`src/rtl/regfile_wq_pkg.sv`:
```
// regfile_wq_pkg: shared sizes and entry type for the register file write queue
package regfile_wq_pkg;
  localparam int DTYPE_W = 8;
  localparam int NREGS   = 4;
  localparam int DEPTH   = 4;
  localparam int AW      = $clog2(NREGS);
  localparam int PTR_W   = $clog2(DEPTH);
  typedef struct packed {
    logic [AW-1:0]      addr;
    logic [DTYPE_W-1:0] data;
  } wq_entry_t;
endpackage

```
`src/rtl/regfile_wq_match.sv`:
```
// regfile_wq_match: pending mask and youngest-match forwarding over valid queue entries
module regfile_wq_match
  import regfile_wq_pkg::*;
(
  input  wq_entry_t          entries [DEPTH],
  input  logic [PTR_W-1:0]   head,
  input  logic [PTR_W:0]     count,
  input  logic [AW-1:0]      lookup_addr,
  output logic [NREGS-1:0]   pending,
  output logic               lookup_hit,
  output logic [DTYPE_W-1:0] lookup_data
);
  // walk oldest to youngest so a later match overwrites an earlier one
  always_comb begin
    pending     = '0;
    lookup_hit  = 1'b0;
    lookup_data = '0;
    for (int i = 0; i < DEPTH; i++) begin
      if ((PTR_W+1)'(i) < count) begin
        pending[entries[head + PTR_W'(i)].addr] = 1'b1;
        if (entries[head + PTR_W'(i)].addr == lookup_addr) begin
          lookup_hit  = 1'b1;
          lookup_data = entries[head + PTR_W'(i)].data;
        end
      end
    end
  end
endmodule

```
`src/rtl/regfile_write_queue.sv`:
```
// regfile_write_queue: in-order writeback buffer draining into a single register file write port
module regfile_write_queue
  import regfile_wq_pkg::*;
(
  input  logic               clk,
  input  logic               reset,
  input  logic               enq_val,
  output logic               enq_rdy,
  input  logic [AW-1:0]      enq_addr,
  input  logic [DTYPE_W-1:0] enq_data,
  input  logic               drain_en,
  output logic               wr_call,
  output logic [AW-1:0]      wr_addr,
  output logic [DTYPE_W-1:0] wr_data,
  output logic [NREGS-1:0]   pending,
  input  logic [AW-1:0]      lookup_addr,
  output logic               lookup_hit,
  output logic [DTYPE_W-1:0] lookup_data
);
  localparam logic [PTR_W:0] FULL = (PTR_W+1)'(DEPTH);
  logic [PTR_W-1:0]   head_q, head_d, tail_q, tail_d;
  logic [PTR_W:0]     count_q, count_d;
  wq_entry_t          mem_q [DEPTH];
  wq_entry_t          mem_d [DEPTH];
  logic               enq_fire, not_empty, m_hit;
  logic [NREGS-1:0]   m_pending;
  logic [DTYPE_W-1:0] m_data;
  assign not_empty   = count_q != '0;
  assign enq_rdy     = !reset && count_q != FULL;
  assign enq_fire    = enq_val && enq_rdy;
  assign wr_call     = !reset && not_empty && drain_en;
  assign wr_addr     = not_empty ? mem_q[head_q].addr : '0;
  assign wr_data     = not_empty ? mem_q[head_q].data : '0;
  assign pending     = reset ? '0 : m_pending;
  assign lookup_hit  = !reset && m_hit;
  assign lookup_data = reset ? '0 : m_data;
  regfile_wq_match u_match (
    .entries    (mem_q),
    .head       (head_q),
    .count      (count_q),
    .lookup_addr(lookup_addr),
    .pending    (m_pending),
    .lookup_hit (m_hit),
    .lookup_data(m_data)
  );
  // next pointers, count and storage; a full queue refuses enqueue even while draining
  always_comb begin
    mem_d   = mem_q;
    head_d  = head_q + PTR_W'(wr_call);
    tail_d  = tail_q + PTR_W'(enq_fire);
    count_d = count_q + (PTR_W+1)'(enq_fire) - (PTR_W+1)'(wr_call);
    if (enq_fire) mem_d[tail_q] = '{addr: enq_addr, data: enq_data};
  end
  // state registers; entry contents need no reset
  always_ff @(posedge clk) begin
    mem_q <= mem_d;
    if (reset) begin
      head_q  <= '0;
      tail_q  <= '0;
      count_q <= '0;
    end else begin
      head_q  <= head_d;
      tail_q  <= tail_d;
      count_q <= count_d;
    end
  end
endmodule

```
`config.mk`:
```
export PLATFORM = ihp-sg13g2
export DESIGN_NAME = regfile_write_queue
export DESIGN_NICKNAME = d
export VERILOG_FILES = /design/src/rtl/regfile_wq_pkg.sv /design/src/rtl/regfile_wq_match.sv /design/src/rtl/regfile_write_queue.sv
export SDC_FILE = /design/constraint.sdc
export NUM_CORES = 1
export LEC_CHECK = 0
export BUFFER_PORTS_ARGS = -buffer_cell sg13g2_buf_4
export CORE_MARGIN = 25
export CORE_UTILIZATION = 40
export DETAILED_ROUTE_END_ITERATION = 6
export PLACE_DENSITY = 0.61
export SYNTH_ARGS = -nofsm -noshare
export SYNTH_HDL_FRONTEND = slang
export SYNTH_SLANG_ARGS = --single-unit
export TNS_END_PERCENT = 10
```
`constraint.sdc`:
```
create_clock -name clk -period 2.15 [get_ports clk]
set_input_delay 0.43 -clock clk [delete_from_list [all_inputs] [get_ports clk]]
set_output_delay 0.43 -clock clk [all_outputs]
set_load 0.01 [all_outputs]
```
`ihp-sg13g2_excerpts/config.mk`:
```
# From ihp-sg13g2/config.mk (excerpt)
# A value set with ?= is a default, which the design's own settings replace.
export DONT_USE_CELLS += \
sg13g2_lgcp_1 \
sg13g2_sighold \
sg13g2_slgcp_1 \
sg13g2_dfrbp_2
export IO_PLACER_V ?= Metal2
export IO_PLACER_H ?= Metal3
export CORE_MARGIN ?= 17.5
export PLACE_DENSITY ?= 0.65
export MIN_ROUTING_LAYER    ?= Metal2
export MAX_ROUTING_LAYER    ?= Metal5
```
`ihp-sg13g2_excerpts/tech.lef`:
```
# From ihp-sg13g2/lef/sg13g2_tech.lef (excerpt)
LAYER Metal2
  TYPE ROUTING ;
  DIRECTION VERTICAL ;
  PITCH 0.48 ;
  WIDTH 0.20 ;
END Metal2
LAYER Metal3
  TYPE ROUTING ;
  DIRECTION HORIZONTAL ;
  PITCH 0.42 ;
  WIDTH 0.20 ;
END Metal3
LAYER Metal4
  TYPE ROUTING ;
  DIRECTION VERTICAL ;
  PITCH 0.48 ;
  WIDTH 0.20 ;
END Metal4
LAYER Metal5
  TYPE ROUTING ;
  DIRECTION HORIZONTAL ;
  PITCH 0.42 ;
  WIDTH 0.20 ;
END Metal5
# From ihp-sg13g2/lef/sg13g2_stdcell.lef (excerpt)
SITE CoreSite
  CLASS CORE ;
  SIZE 0.48 BY 3.78 ;
END CoreSite
```
`ihp-sg13g2_excerpts/setRC.tcl`:
```
# From ihp-sg13g2/setRC.tcl (excerpt)
# kohm/um and pF/um, for estimates until the routed wires are extracted.
set_layer_rc -layer Metal2 -resistance 2.53519E-03 -capacitance 1.69121E-04
set_layer_rc -layer Metal3 -resistance 1.54329E-03 -capacitance 1.82832E-04
set_layer_rc -layer Metal4 -resistance 6.31424E-04 -capacitance 1.66454E-04
set_layer_rc -layer Metal5 -resistance 6.84051E-04 -capacitance 8.57431E-05
set_wire_rc -signal -resistance 2.07259E-03 -capacitance 1.73072E-04
set_wire_rc -clock -resistance 2.48603E-03 -capacitance 1.44812E-04
```
`ihp-sg13g2_excerpts/cells.lib`:
```
/* An excerpt, not the whole library; the values are those that the flow read. Cells: for some kinds
   of gate, the type with the most instances after synthesis of the first run. Some cells of the
   worst setup path after layout of the first run are included. Some of that path's arcs have their
   delay table, with only the index points near the path's slews and loads. Other cells, attributes
   and tables are omitted. */
/* ihp-sg13g2/lib/sg13g2_stdcell_typ_1p20V_25C.lib */
library (sg13g2_stdcell_typ_1p20V_25C) {
  delay_model : table_lookup;
  capacitive_load_unit (1,pf);
  leakage_power_unit : "1pW";
  time_unit : "1ns";
  voltage_unit : "1V";
  nom_temperature : 25;
  nom_voltage : 1.2;
  operating_conditions (sg13g2_stdcell_typ_1p20V_25C) {
    process : 1;
    temperature : 25;
    voltage : 1.2;
  }
  lu_table_template (TIMING_DELAY_7x7ds1) {
    variable_1 : input_net_transition;
    variable_2 : total_output_net_capacitance;
  }
  cell (sg13g2_a21oi_1) {
    area : 9.072;
    cell_leakage_power : 114.477;
    pin (Y) {
      direction : "output";
      function : "!((A1*A2)+B1)";
    }
    pin (A1) {
      direction : "input";
      capacitance : 0.00301392;
    }
    pin (A2) {
      direction : "input";
      capacitance : 0.00304949;
    }
    pin (B1) {
      direction : "input";
      capacitance : 0.00287829;
    }
  }
  cell (sg13g2_and3_2) {
    area : 12.7008;
    pin (X) {
      direction : "output";
      function : "(A*B*C)";
      timing () {
        related_pin : "A";
        timing_sense : positive_unate;
        timing_type : combinational;
        cell_rise (TIMING_DELAY_7x7ds1) {
          index_1 ("0.0186, 0.0966, 0.174");
          index_2 ("0.001, 0.0468, 0.078");
          values ( \
            "0.112059, 0.200639, 0.246412", \
            "0.146686, 0.235933, 0.281374", \
            "0.174149, 0.264959, 0.310535" \
          );
        }
      }
    }
    pin (A) {
      direction : "input";
      capacitance : 0.00255446;
    }
    pin (B) {
      direction : "input";
      capacitance : 0.00252396;
    }
    pin (C) {
      direction : "input";
      capacitance : 0.00252784;
    }
  }
  cell (sg13g2_buf_4) {
    area : 14.5152;
    pin (X) {
      direction : "output";
      function : "A";
      timing () {
        related_pin : "A";
        timing_sense : positive_unate;
        timing_type : combinational;
        cell_rise (TIMING_DELAY_7x7ds1) {
          index_1 ("0.0186, 0.0966, 0.174");
          index_2 ("0.001, 0.0936, 0.156");
          values ( \
            "0.0708627, 0.146472, 0.190494", \
            "0.112562, 0.189354, 0.233147", \
            "0.142069, 0.221334, 0.264958" \
          );
        }
      }
    }
    pin (A) {
      direction : "input";
      capacitance : 0.00370215;
    }
  }
  cell (sg13g2_dfrbpq_1) {
    area : 48.9888;
    cell_leakage_power : 510.516;
    pin (Q) {
      direction : "output";
      function : "IQ";
    }
    pin (CLK) {
      direction : "input";
      capacitance : 0.00276968;
    }
    pin (D) {
      direction : "input";
      capacitance : 0.00141962;
    }
    pin (RESET_B) {
      direction : "input";
      capacitance : 0.00508666;
    }
    ff (IQ,IQN) {
      clear : "RESET_B'";
      clocked_on : "CLK";
      next_state : "D";
    }
  }
  cell (sg13g2_dfrbpq_2) {
    area : 50.8032;
    pin (Q) {
      direction : "output";
      function : "IQ";
      timing () {
        related_pin : "CLK";
        timing_sense : non_unate;
        timing_type : rising_edge;
        cell_rise (TIMING_DELAY_7x7ds1) {
          index_1 ("0.0186, 0.0966");
          index_2 ("0.0468, 0.078");
          values ( \
            "0.239245, 0.282804", \
            "0.276785, 0.320311" \
          );
        }
      }
    }
    pin (CLK) {
      direction : "input";
      capacitance : 0.00277906;
    }
    pin (D) {
      direction : "input";
      capacitance : 0.00142328;
    }
    pin (RESET_B) {
      direction : "input";
      capacitance : 0.00513072;
    }
    ff (IQ,IQN) {
      clear : "RESET_B'";
      clocked_on : "CLK";
      next_state : "D";
    }
  }
  cell (sg13g2_inv_1) {
    area : 5.4432;
    cell_leakage_power : 63.0032;
    pin (Y) {
      direction : "output";
      function : "!(A)";
    }
    pin (A) {
      direction : "input";
      capacitance : 0.00286745;
    }
  }
  cell (sg13g2_mux4_1) {
    area : 38.1024;
    cell_leakage_power : 464.975;
    pin (X) {
      direction : "output";
      function : "(A0*(!S0*!S1))+(A1*(S0*!S1))+(A2*(!S0*S1))+(A3*(S0*S1))";
    }
    pin (A0) {
      direction : "input";
      capacitance : 0.0027824;
    }
    pin (A1) {
      direction : "input";
      capacitance : 0.00275974;
    }
    pin (A2) {
      direction : "input";
      capacitance : 0.00278105;
    }
    pin (A3) {
      direction : "input";
      capacitance : 0.00284281;
    }
    pin (S0) {
      direction : "input";
      capacitance : 0.00824878;
    }
    pin (S1) {
      direction : "input";
      capacitance : 0.00501805;
    }
  }
  cell (sg13g2_nand2b_2) {
    area : 14.5152;
    pin (Y) {
      direction : "output";
      function : "!(!A_N*B)";
      timing () {
        related_pin : "A_N";
        timing_sense : positive_unate;
        timing_type : combinational;
        cell_rise (TIMING_DELAY_7x7ds1) {
          index_1 ("0.0966, 0.174, 0.3294");
          index_2 ("0.001, 0.0468");
          values ( \
            "0.107314, 0.176272", \
            "0.133942, 0.204032", \
            "0.172589, 0.24539" \
          );
        }
      }
    }
    pin (A_N) {
      direction : "input";
      capacitance : 0.00219968;
    }
    pin (B) {
      direction : "input";
      capacitance : 0.00561566;
    }
  }
  cell (sg13g2_nor2b_1) {
    area : 9.072;
    cell_leakage_power : 130.258;
    pin (Y) {
      direction : "output";
      function : "!(A+!B_N)";
    }
    pin (A) {
      direction : "input";
      capacitance : 0.00292348;
    }
    pin (B_N) {
      direction : "input";
      capacitance : 0.00226593;
    }
  }
  cell (sg13g2_xnor2_1) {
    area : 14.5152;
    pin (Y) {
      direction : "output";
      function : "!(A^B)";
      timing () {
        related_pin : "A";
        timing_sense : non_unate;
        timing_type : combinational;
        cell_rise (TIMING_DELAY_7x7ds1) {
          index_1 ("0.0966, 0.174");
          index_2 ("0.001, 0.0234");
          values ( \
            "0.0819378, 0.218583", \
            "0.0990472, 0.246367" \
          );
        }
      }
    }
    pin (A) {
      direction : "input";
      capacitance : 0.00562179;
    }
    pin (B) {
      direction : "input";
      capacitance : 0.00508831;
    }
  }
}
```
# The excerpt's cells in the synthesized netlist of the first run
[synth_cells_by_type]
columns = ["cell", "n", "total_area_um2"]
rows = [
  ["dfrbpq_1", 47, 2302.5],
  ["mux4_1", 40, 1524.1],
  ["nor2b_1", 17, 154.2],
  ["inv_1", 17, 92.5],
  ["a21oi_1", 16, 145.2],
  ["xnor2_1", 8, 116.1],
  ["buf_4", 2, 29.0],
  ["other types (23)", 168, 2128.0],
  ["all cells", 315, 6491.7],
]

# Slew, load and delay along the final worst setup path of the first run
# Extracted parasitics: loads include the wires, and delays are computed at the effective capacitance, not at the whole load.
[layout_path_start]
kind = "register -> output"
launch_clock_arrival_ns = 0.2334
[layout_arcs]
columns = ["cell", "pins", "edge_in_out", "wire_delay_in_ns", "input_transition_ns", "fanout", "output_load_pF", "arc_delay_ns", "out_arrival_ns"]
rows = [
  ["dfrbpq_2", "CLK->Q", "rise->rise", 0.0000, 0.0496, 5, 0.0526, 0.2619, 0.4954],
  ["mux4_1", "S0->X", "rise->fall", 0.0005, 0.1137, 4, 0.0207, 0.3108, 0.8067],
  ["xnor2_1", "A->Y", "fall->rise", 0.0004, 0.0966, 2, 0.0078, 0.1232, 0.9303],
  ["and3_2", "A->X", "rise->rise", 0.0000, 0.0964, 4, 0.0312, 0.2049, 1.1353],
  ["buf_1", "A->X", "rise->rise", 0.0005, 0.0880, 2, 0.0081, 0.1002, 1.2360],
  ["a21oi_1", "B1->Y", "rise->fall", 0.0001, 0.0435, 1, 0.0034, 0.0356, 1.2717],
  ["a221oi_1", "A2->Y", "fall->rise", 0.0000, 0.0550, 1, 0.0050, 0.1682, 1.4399],
  ["nand2b_2", "A_N->Y", "rise->rise", 0.0000, 0.1293, 1, 0.0094, 0.1313, 1.5712],
  ["buf_4", "A->X", "rise->rise", 0.0002, 0.0438, 1, 0.0149, 0.0957, 1.6671],
]
[layout_capture]
t_arrival_ns = 1.6674
required_ns = 1.7200
setup_slack_ns = 0.0526

==> flow_metrics.tcl, run 1 <==
set metrics [dict create \
    hold_path_end "tail_q[1]" \
    worstSetupStartpointType "register" \
    area_growth_pct 19.31 \
    grt-ovfl-total 0 \
    p_leak_nw 552.6 \
    diodes 0 \
    drv_fanout 0 \
    drive_gt1_share_pct 18.85 \
    hold_class "register to register" \
    drt-metal2-wl_um 6571 \
    fin_skew_ps 5.737 \
    yosys_warnings 1 \
    coreArea_um2 15810 \
    post-route-util_pct 49.00 \
    worstReg2RegStart "count_q[2]" \
    postSynthAreaPerCell_um2 20.61 \
    crit_path_max_fanout 5 \
    fin_cells 435 \
    num_rows 33 \
    routed_wl_um 12650 \
    initial_core_util_pct 41.07 \
    io_buffers 40 \
    drt_iter0_drc 137 \
    root_buffer "buf_4" \
    cts_max_level 3 \
    finalWeightedCongestion 0.5105 \
    synth.most_common_cell "dfrbpq_1" \
    maxCapViolCount 0 \
    slew_violations 0 \
    hold_violations 0 \
    drcViolationCount 0 \
    outcome "complete, no violations" \
    grt_pass1_wl_um 19340 \
    nets 452 \
    yosysSeqAreaShare_pct 35.47 \
    crit_type "register to output port" \
    fmax_mhz 476.8 \
    clkTransAtPathRegs_ps 50 \
    synth-main-ff-cell "dfrbpq_1" \
    synth_commonest_cells "dfrbpq_1, mux2_1, mux4_1" \
    dieWidth_um 177.4 \
    synth_cell_types 30 \
    die_y_um 177.4 \
    wl_per_cell_um 29.08 \
    routed_via_density 6.248 \
    dp_cells 409 \
    cts_buffers 9 \
    wl_metal3_um 5827 \
    postCtsHoldBufs 0 \
    peakVddDrop_uv 4628 \
    synth.area.top_cells "dfrbpq_1, mux4_1, mux2_1, nor2b_1, a21oi_1" \
    post-place-ws_ps 38.73 \
    n_tap_cell 0 \
    ys_ff_latch 47 \
    post-route-period-util_pct 97.56 \
    antenna_found_initial 0 \
    setup_viol 0 \
    synth.top_cell.area_share_pct 35.47 \
    grt_usage_pct 5.457 \
    dp_hpwl_um 9657 \
    ioPinCount 41 \
    synth_cells 315 \
    grt_start_max_net_pins 9 \
    worst_slew_margin_rel_pct 88.32 \
    r2r_slack_ps 530 \
    timing.final.crit_period_ps 2097 \
    fillCellCount 905 \
    num_vias 2718 \
    crit_required_ps 1720 \
    finalWorstSetupSlack_ps 52.56 \
    holdPathStages 2 \
    final.setup.tns_ps 0 \
    grt_pass1_vias 2798 \
    critPathArrivalTime_ps 1670 \
    clock_latency_ps 230 \
    yosysTopAreaCell "dfrbpq_1" \
    clockBufferDepth 2 \
    drt-pass1-iter-count 4 \
    wl_metal4_um 250 \
    netlist_area_um2 6492 \
    min-delay-start "tail_q[1]" \
    dieArea_um2 31470 \
    top_layer_used "Metal4" \
    r2r_cells 7 \
    rsz0062_at_grt "yes" \
    cts_tree "done" \
    end_kind "output port" \
    ant_nets 0 \
    pwr_density_cell_nw_per_um2 321.1 \
    reg2reg_to "mem_q[21]" \
    tightest_slew_ps 292.8 \
    clkSinkCount 47 \
]
flip-flops by register name, indices dropped and copies added (netlist names):
signal	count
count_q	3
tail_q	2
mem_q	40
head_q	2
report_power, final:
group	internal, mW	switching, mW
sequential	1.38	0.128
clock	0.156	0.204
combinational	0.392	0.223
total	1.93	0.555
cell type report:
type | count | area [µm²] | share of cell area (%)
inverter | 17 | 92.53 | 1.195
clock inverter | 1 | 5.443 | 0.07027
timing repair buffer | 89 | 1130 | 14.59
clock buffer | 9 | 130.6 | 1.687
tie | 47 | 341.1 | 4.404
sequential | 47 | 2306 | 29.77
multi-input combinational | 225 | 3739 | 48.28
worst max path at each step:
stage                      to       from  depth (start not counted)
4_1_cts        lookup_data[6]  head_q[1]                          9
3_5_place_dp   lookup_data[0]  head_q[1]                          9
2_1_floorplan  lookup_data[4]  head_q[0]                          9
5_1_grt        lookup_data[7]  head_q[0]                          8
6_report       lookup_data[7]  head_q[0]                          8
3_3_place_gp   lookup_data[0]  head_q[1]                          9
cell usage in the layout, fill, tap and decap left out, types with 2 or more instances in the layout:
master    Yosys  layout
tiehi         1      47
a21oi_1      16      15
o21ai_1       7       7
nand2b_1      9       6
xnor2_1       8       8
a22oi_1       7       7
nand2_1      10       9
dfrbpq_1     47      45
nor3_1        8       8
and2_1        6       5
nand2b_2      0       3
nand3_1      14      14
inv_1        17      18
buf_4         2      51
a221oi_1      8       8
buf_2        10       9
buf_8         3      10
dfrbpq_2      0       2
mux2_1       40      40
nor2b_1      17      17
a21o_1        3       3
nand3b_1     10      10
mux4_1       40      40
nor2_2        2       2
or2_1         3       3
nor2_1       10      10
buf_1         7      28
xor2_1        3       3
logic make-up after synthesis:
group,after synthesis,share of synthesized area [%]
buffers and inverters,42,7.239
AND/OR/NAND/NOR,93,13.30
other,1,0.1118
flip-flops,47,35.47
AO/OA/AOI/OAI,41,6.760
XOR/XNOR,11,2.460
multiplexers,80,34.66
worst max-delay path, cell delays in order, from the launching register on:
cell	delay (ps)
dfrbpq_2	260
mux4_1	310
xnor2_1	120
and3_2	200
buf_1	100
a21oi_1	40
a221oi_1	170
nand2b_2	130
buf_4	100
timing repair:
| action | 4_1_cts | 5_1_grt |
|---|---|---|
| resized for setup | 15 | 16 |
| setup buffers | 3 | 13 |
| pin swaps | 1 | 11 |
| setup endpoints to repair | 9 | 9 |
layer usage:
| layer | up-vias | track usage, % |
|---|---|---|
| Metal4 | 0 | 0 |
| Metal3 | 49 | 8.980 |
| Metal2 | 1217 | 13.31 |
| Metal5 | - | 0 |
| Metal1 | 1452 | - |
per-stage QoR:
| stage | power (mW) | hold slack [ps] | cell area [µm²] |
|---|---|---|---|
| after global placement | 2.093 | 324.4 | 7299 |
| after detailed placement | 2.107 | 333.5 | 7299 |
| after floorplan | 1.933 | 307.7 | 6826 |
| after global routing | 2.602 | 358.9 | 7746 |
| final | 2.487 | 344.8 | 7746 |
| after CTS | 2.476 | 345.6 | 7512 |
No activity file was read; power rests on OpenSTA's default activity.
==> run 2: changes to the inputs <==
--- a/config.mk
+++ b/config.mk
@@ -9,6 +9,7 @@
 export CORE_MARGIN = 25
 export CORE_UTILIZATION = 40
 export DETAILED_ROUTE_END_ITERATION = 6
+export GPL_TIMING_DRIVEN = 0
 export PLACE_DENSITY = 0.61
 export SYNTH_ARGS = -nofsm -noshare
 export SYNTH_HDL_FRONTEND = slang
==> run 2 against run 1 <==
Clock-buffer cell count unchanged. Flip-flop and latch count stayed put. Via count grew 6.9%. Global-route usage grew 0.68 points. Critical path type unchanged. Critical endpoint is now lookup_data[0]. Largest cell class unchanged.
==> flow_metrics.tcl, run 2 (synthesized netlist as in run 1, its figures left out) <==
set metrics [dict create \
    clkTransAtPathRegs_ps 50 \
    end_kind "output port" \
    layout_common_cells "buf_4, tiehi, dfrbpq_1" \
    drt_iter0_drc 191 \
    grt_pass1_wl_um 21410 \
    clock_latency_ps 240 \
    cts_buffers 9 \
    drcViolationCount 0 \
    die_y_um 177.4 \
    hold_class "register to register" \
    peakVddDrop_uv 3285 \
    final.setup.tns_ps 0 \
    root_buffer "buf_4" \
    antenna_found_initial 0 \
    worst_slew_margin_rel_pct 85.88 \
    fin_cells 454 \
    ant_nets 0 \
    diodes 0 \
    ioPinCount 41 \
    tightest_slew_ps 354.0 \
    largest_reg_flops 40 \
    clockBufferDepth 2 \
    finalWeightedCongestion 0.5105 \
    fin_skew_ps 9.709 \
    dieArea_um2 31470 \
    io_buffers 40 \
    timing.final.crit_period_ps 2150 \
    cts_tree "done" \
    maxCapViolCount 0 \
    dieWidth_um 177.4 \
    final_common_cell "buf_4" \
    grt-ovfl-total 0 \
    nets 471 \
    routed_wl_um 14300 \
    grt_usage_pct 6.141 \
    crit_required_ps 1720 \
    rsz0062_at_grt "yes" \
    worstSetupStartpointType "register" \
    grt_start_max_net_pins 9 \
    n_tap_cell 0 \
    crit_type "register to output port" \
    outcome "complete, no violations" \
    post-place-ws_ps -996.4 \
    fmax_mhz 465.1 \
    setup_viol 0 \
    wl_per_cell_um 31.51 \
    routed_via_density 6.399 \
    coreArea_um2 15810 \
    fin_total_pwr_mw 2.524 \
    postCtsHoldBufs 0 \
    crit_path_max_fanout 8 \
    hold_violations 0 \
    area_growth_pct 25.52 \
    slew_violations 0 \
    dp_cells 424 \
    drv_fanout 0 \
    clkSinkCount 47 \
    largest_register "mem_q" \
    post-route-util_pct 51.55 \
    initial_core_util_pct 41.07 \
    critPathArrivalTime_ps 1720 \
    grt_pass1_vias 2922 \
    post-route-period-util_pct 100.0 \
    cts_max_level 3 \
    p_leak_nw 538.1 \
    drive_gt1_share_pct 21.37 \
    reg_top3 "mem_q (40), count_q (3)" \
    num_vias 2905 \
    num_rows 33 \
    dp_hpwl_um 10820 \
    drt-pass1-iter-count 4 \
    pwr_density_cell_nw_per_um2 309.8 \
    finalWorstSetupSlack_ps 0.02454 \
]
==> run 2: routing by layer <==
metal | wire (µm) | up-vias | global-route usage (%)
Metal1 | - | 1492 | -
Metal5 | 0 | - | 0
Metal3 | 6408 | 56 | 9.701
Metal4 | 331 | 0 | 0
Metal2 | 7564 | 1357 | 15.50
==> run 2: power by group <==
part	internal [mW]	switching, mW	total (mW)
clock network	0.155	0.193	0.349
registers	1.39	0.120	1.51
logic	0.424	0.246	0.670
total	1.96	0.559	2.52
==> run 2: metrics by stage <==
step / hold WS, ps / area [µm²]
floorplan: 307.7 / 6826
global placement: 324.4 / 7406
detailed placement: 336.7 / 7573
CTS: 351.3 / 8000
global route: 358.3 / 8148
finish: 351.2 / 8148
==> run 2: layout make-up <==
class	instances	area (µm²)
plain buffers	23	388.3
clock buffers	9	130.6
clock inverters	1	5.443
fillers	878	7659
inverters	17	92.53
multi-input cells	225	3743
flip-flops and latches	47	2306
tie cells	47	341.1
repair buffers	85	1141
==> run 2: final timing paths <==
check                   from             end  slack, ps  depth (start not counted)
hold / removal     tail_q[1]       tail_q[1]        350                          2
setup reg to reg  count_q[2]       mem_q[26]        540                          8
hold reg to reg    tail_q[1]       tail_q[1]        350                          2
setup / recovery   head_q[1]  lookup_data[0]       0.02                          9
==> run 2: what timing repair did <==
action	CTS	global route
gates cloned	0	0
setup buffers	13	12
setup endpoints to repair	17	11
gates resized for setup	42	17
pin swaps	4	13
==> run 2: worst max-delay path: stages (launching register included) <==
cell,delay (ps)
dfrbpq_2,210
buf_16,80
mux4_1,290
xnor2_1,150
nand3b_1,230
buf_8,150
nand3_1,40
a221oi_1,70
nand2b_2,150
buf_8,100
==> run 3: changes to the inputs <==
--- a/config.mk
+++ b/config.mk
@@ -10,7 +10,7 @@
 export CORE_UTILIZATION = 40
 export DETAILED_ROUTE_END_ITERATION = 6
 export GPL_TIMING_DRIVEN = 0
-export PLACE_DENSITY = 0.61
+export PLACE_DENSITY_LB_ADDON = 0.25
 export SYNTH_ARGS = -nofsm -noshare
 export SYNTH_HDL_FRONTEND = slang
 export SYNTH_SLANG_ARGS = --single-unit
==> run 3 against run 2 <==
The run now ends with negative setup slack unresolved. Hold slack improved by 5.7 ps. Utilization decreased by 0.30 points. Worst setup slack got worse by 13 ps. Global-route usage increased by 0.17 points. Routed wire length increased by 1.8%. Clock power increased by 2%. Largest cell class unchanged. Largest power group unchanged.
==> flow_metrics.tcl, run 3 (synthesized netlist as in run 1, its figures left out) <==
set metrics [dict create \
    violations "negative setup slack" \
    post-route-period-util_pct 100.6 \
    dieWidth_um 177.4 \
    die_y_um 177.4 \
    finalWorstSetupSlack_ps -13.42 \
    drt_iter0_drc 261 \
    crit_type "register to output port" \
    maxCapViolCount 0 \
    path_cells "buf_16 -> buf_16 -> buf_16 -> mux4_1 -> xor2_1 -> nor2_2 -> buf_8 -> nand3_1 -> a221oi_1 -> nand2b_1 -> buf_4" \
    crit_path_max_fanout 8 \
    endpoint "lookup_data[1]" \
    drcViolationCount 0 \
    hold_class "input port to register" \
    wl_metal4_um 710 \
    r2r_slack_ps 550 \
    largest_register "mem_q" \
    fin_total_pwr_mw 2.535 \
    largest_reg_flops 40 \
    wl_metal3_um 6387 \
    grt_usage_pct 6.313 \
    cts_max_level 3 \
    crit_slowest_cell "mux4_1" \
    finalWeightedCongestion 0.5017 \
    cpLargestDelayFamily "buffers and inverters" \
    n_tap_cell 0 \
    routed_wl_um 14560 \
    worstSetupStartpointType "register" \
    num_rows 33 \
    hold_violations 0 \
    grt-ovfl-total 0 \
    r2r_cells 8 \
    clkSinkCount 47 \
    postPlaceCellArea_um2 7573 \
    drt-pass1-iter-count 4 \
    critPathArrivalTime_ps 1730 \
    fin_area_um2 8101 \
    antenna_found_initial 0 \
    drt-metal2-wl_um 7461 \
    crit_start "head_q[1]" \
    postCtsHoldBufs 0 \
    clockBufferDepth 2 \
    initial_core_util_pct 41.07 \
    dieArea_um2 31470 \
    reg2reg_to "mem_q[20]" \
    end_kind "output port" \
    dp_cells 424 \
    grt_pass1_vias 2945 \
    wl_per_cell_um 32.21 \
    setup_viol 2 \
    clock_latency_ps 250 \
    final_common_cell "buf_4" \
    cts_buffers 9 \
    dp_hpwl_um 10900 \
    fin_cells 452 \
    coreArea_um2 15810 \
    reg_top3 "mem_q (40), count_q (3)" \
    drv_fanout 0 \
    diodes 0 \
    worst_slew_margin_rel_pct 86.78 \
    fin_skew_ps 11.55 \
    layout_common_cells "buf_4, tiehi, dfrbpq_1" \
    slew_violations 0 \
    multi_input_area_um2 3745 \
    crit_required_ps 1720 \
    root_buffer "buf_4" \
    cts_tree "done" \
    ioPinCount 41 \
    timing.final.crit_period_ps 2163 \
    final.setup.tns_ps -18.27 \
    post-route-util_pct 51.25 \
    routed_via_density 6.440 \
    top_layer_used "Metal4" \
    seqCellArea_um2 2306 \
    p_leak_nw 538.5 \
    grt_pass1_wl_um 21820 \
    area_growth_pct 24.79 \
    fmax_mhz 462.2 \
    rsz0062_at_grt "yes" \
    num_vias 2911 \
    peakVddDrop_uv 3231 \
    cp_num_cells 11 \
    grt_start_max_net_pins 9 \
    clkTransAtPathRegs_ps 50 \
    outcome "complete, but fails checks" \
    tightest_slew_ps 331.4 \
    min-delay-start "drain_en" \
    io_buffers 40 \
    nets 469 \
    drive_gt1_share_pct 21.24 \
    critPathBufInv 5 \
    worst_path_most_repeated_cell "buf_16" \
    max_stage_delay_ps 250 \
    worstReg2RegStart "count_q[2]" \
    pwr_density_cell_nw_per_um2 312.9 \
    ant_nets 0 \
    fillCellCount 877 \
]
-- run 3: report_power, final --
part	internal [mW]	switching, mW	total, mW
Clock	0.155	0.201	0.357
Sequential	1.39	0.122	1.51
Combinational	0.420	0.251	0.671
-- run 3: stage by stage --
stage | hold WS [ps] | setup WS, ps
CTS | 349.6 | 2.207
finish | 356.9 | -13.42
global placement | 324.1 | 239.9
global route | 335.1 | -147.4
detailed placement | 347.7 | -472.0
floorplan | 307.7 | 491.8
-- run 3: worst min path at each step --
stage,end,slack (ps),cells past startpoint
after global routing,count_q[2],340,2
after global placement,tail_q[1],320,2
after CTS,count_q[2],350,2
after floorplan,tail_q[1],310,2
final,count_q[2],360,2
after detailed placement,tail_q[0],350,2
-- run 3: what timing repair did --
item / 4_1_cts / 5_1_grt
setup buffers: 13 / 5
hold endpoints to repair: 0 / 0
pin swaps: 8 / 5
endpoints found under the setup margin: 13 / 11
resized for setup: 42 / 7
-- run 3: worst reg2reg max path: stages (launching register included) --
cell,delay (ps)
dfrbpq_1,190
inv_1,100
nor3_1,240
nor3_2,130
nand2_1,80
or2_1,100
buf_2,120
buf_1,290
mux2_1,240
-- run 3: layout make-up --
class / instances / share of cell area, %
Clock inverter: 1 / 0.06719
Timing Repair Buffer: 81 / 13.50
Inverter: 17 / 1.142
Buffer: 25 / 4.770
Sequential cell: 47 / 28.47
Tie cell: 47 / 4.211
Clock buffer: 9 / 1.613
Multi-Input combinational cell: 225 / 46.23
-- run 3: metal layers --
metal / up-vias / track usage (%)
Metal1: 1490 / -
Metal2: 1331 / 15.57
Metal3: 90 / 9.790
Metal4: 0 / 0.6005
Metal5: - / 0
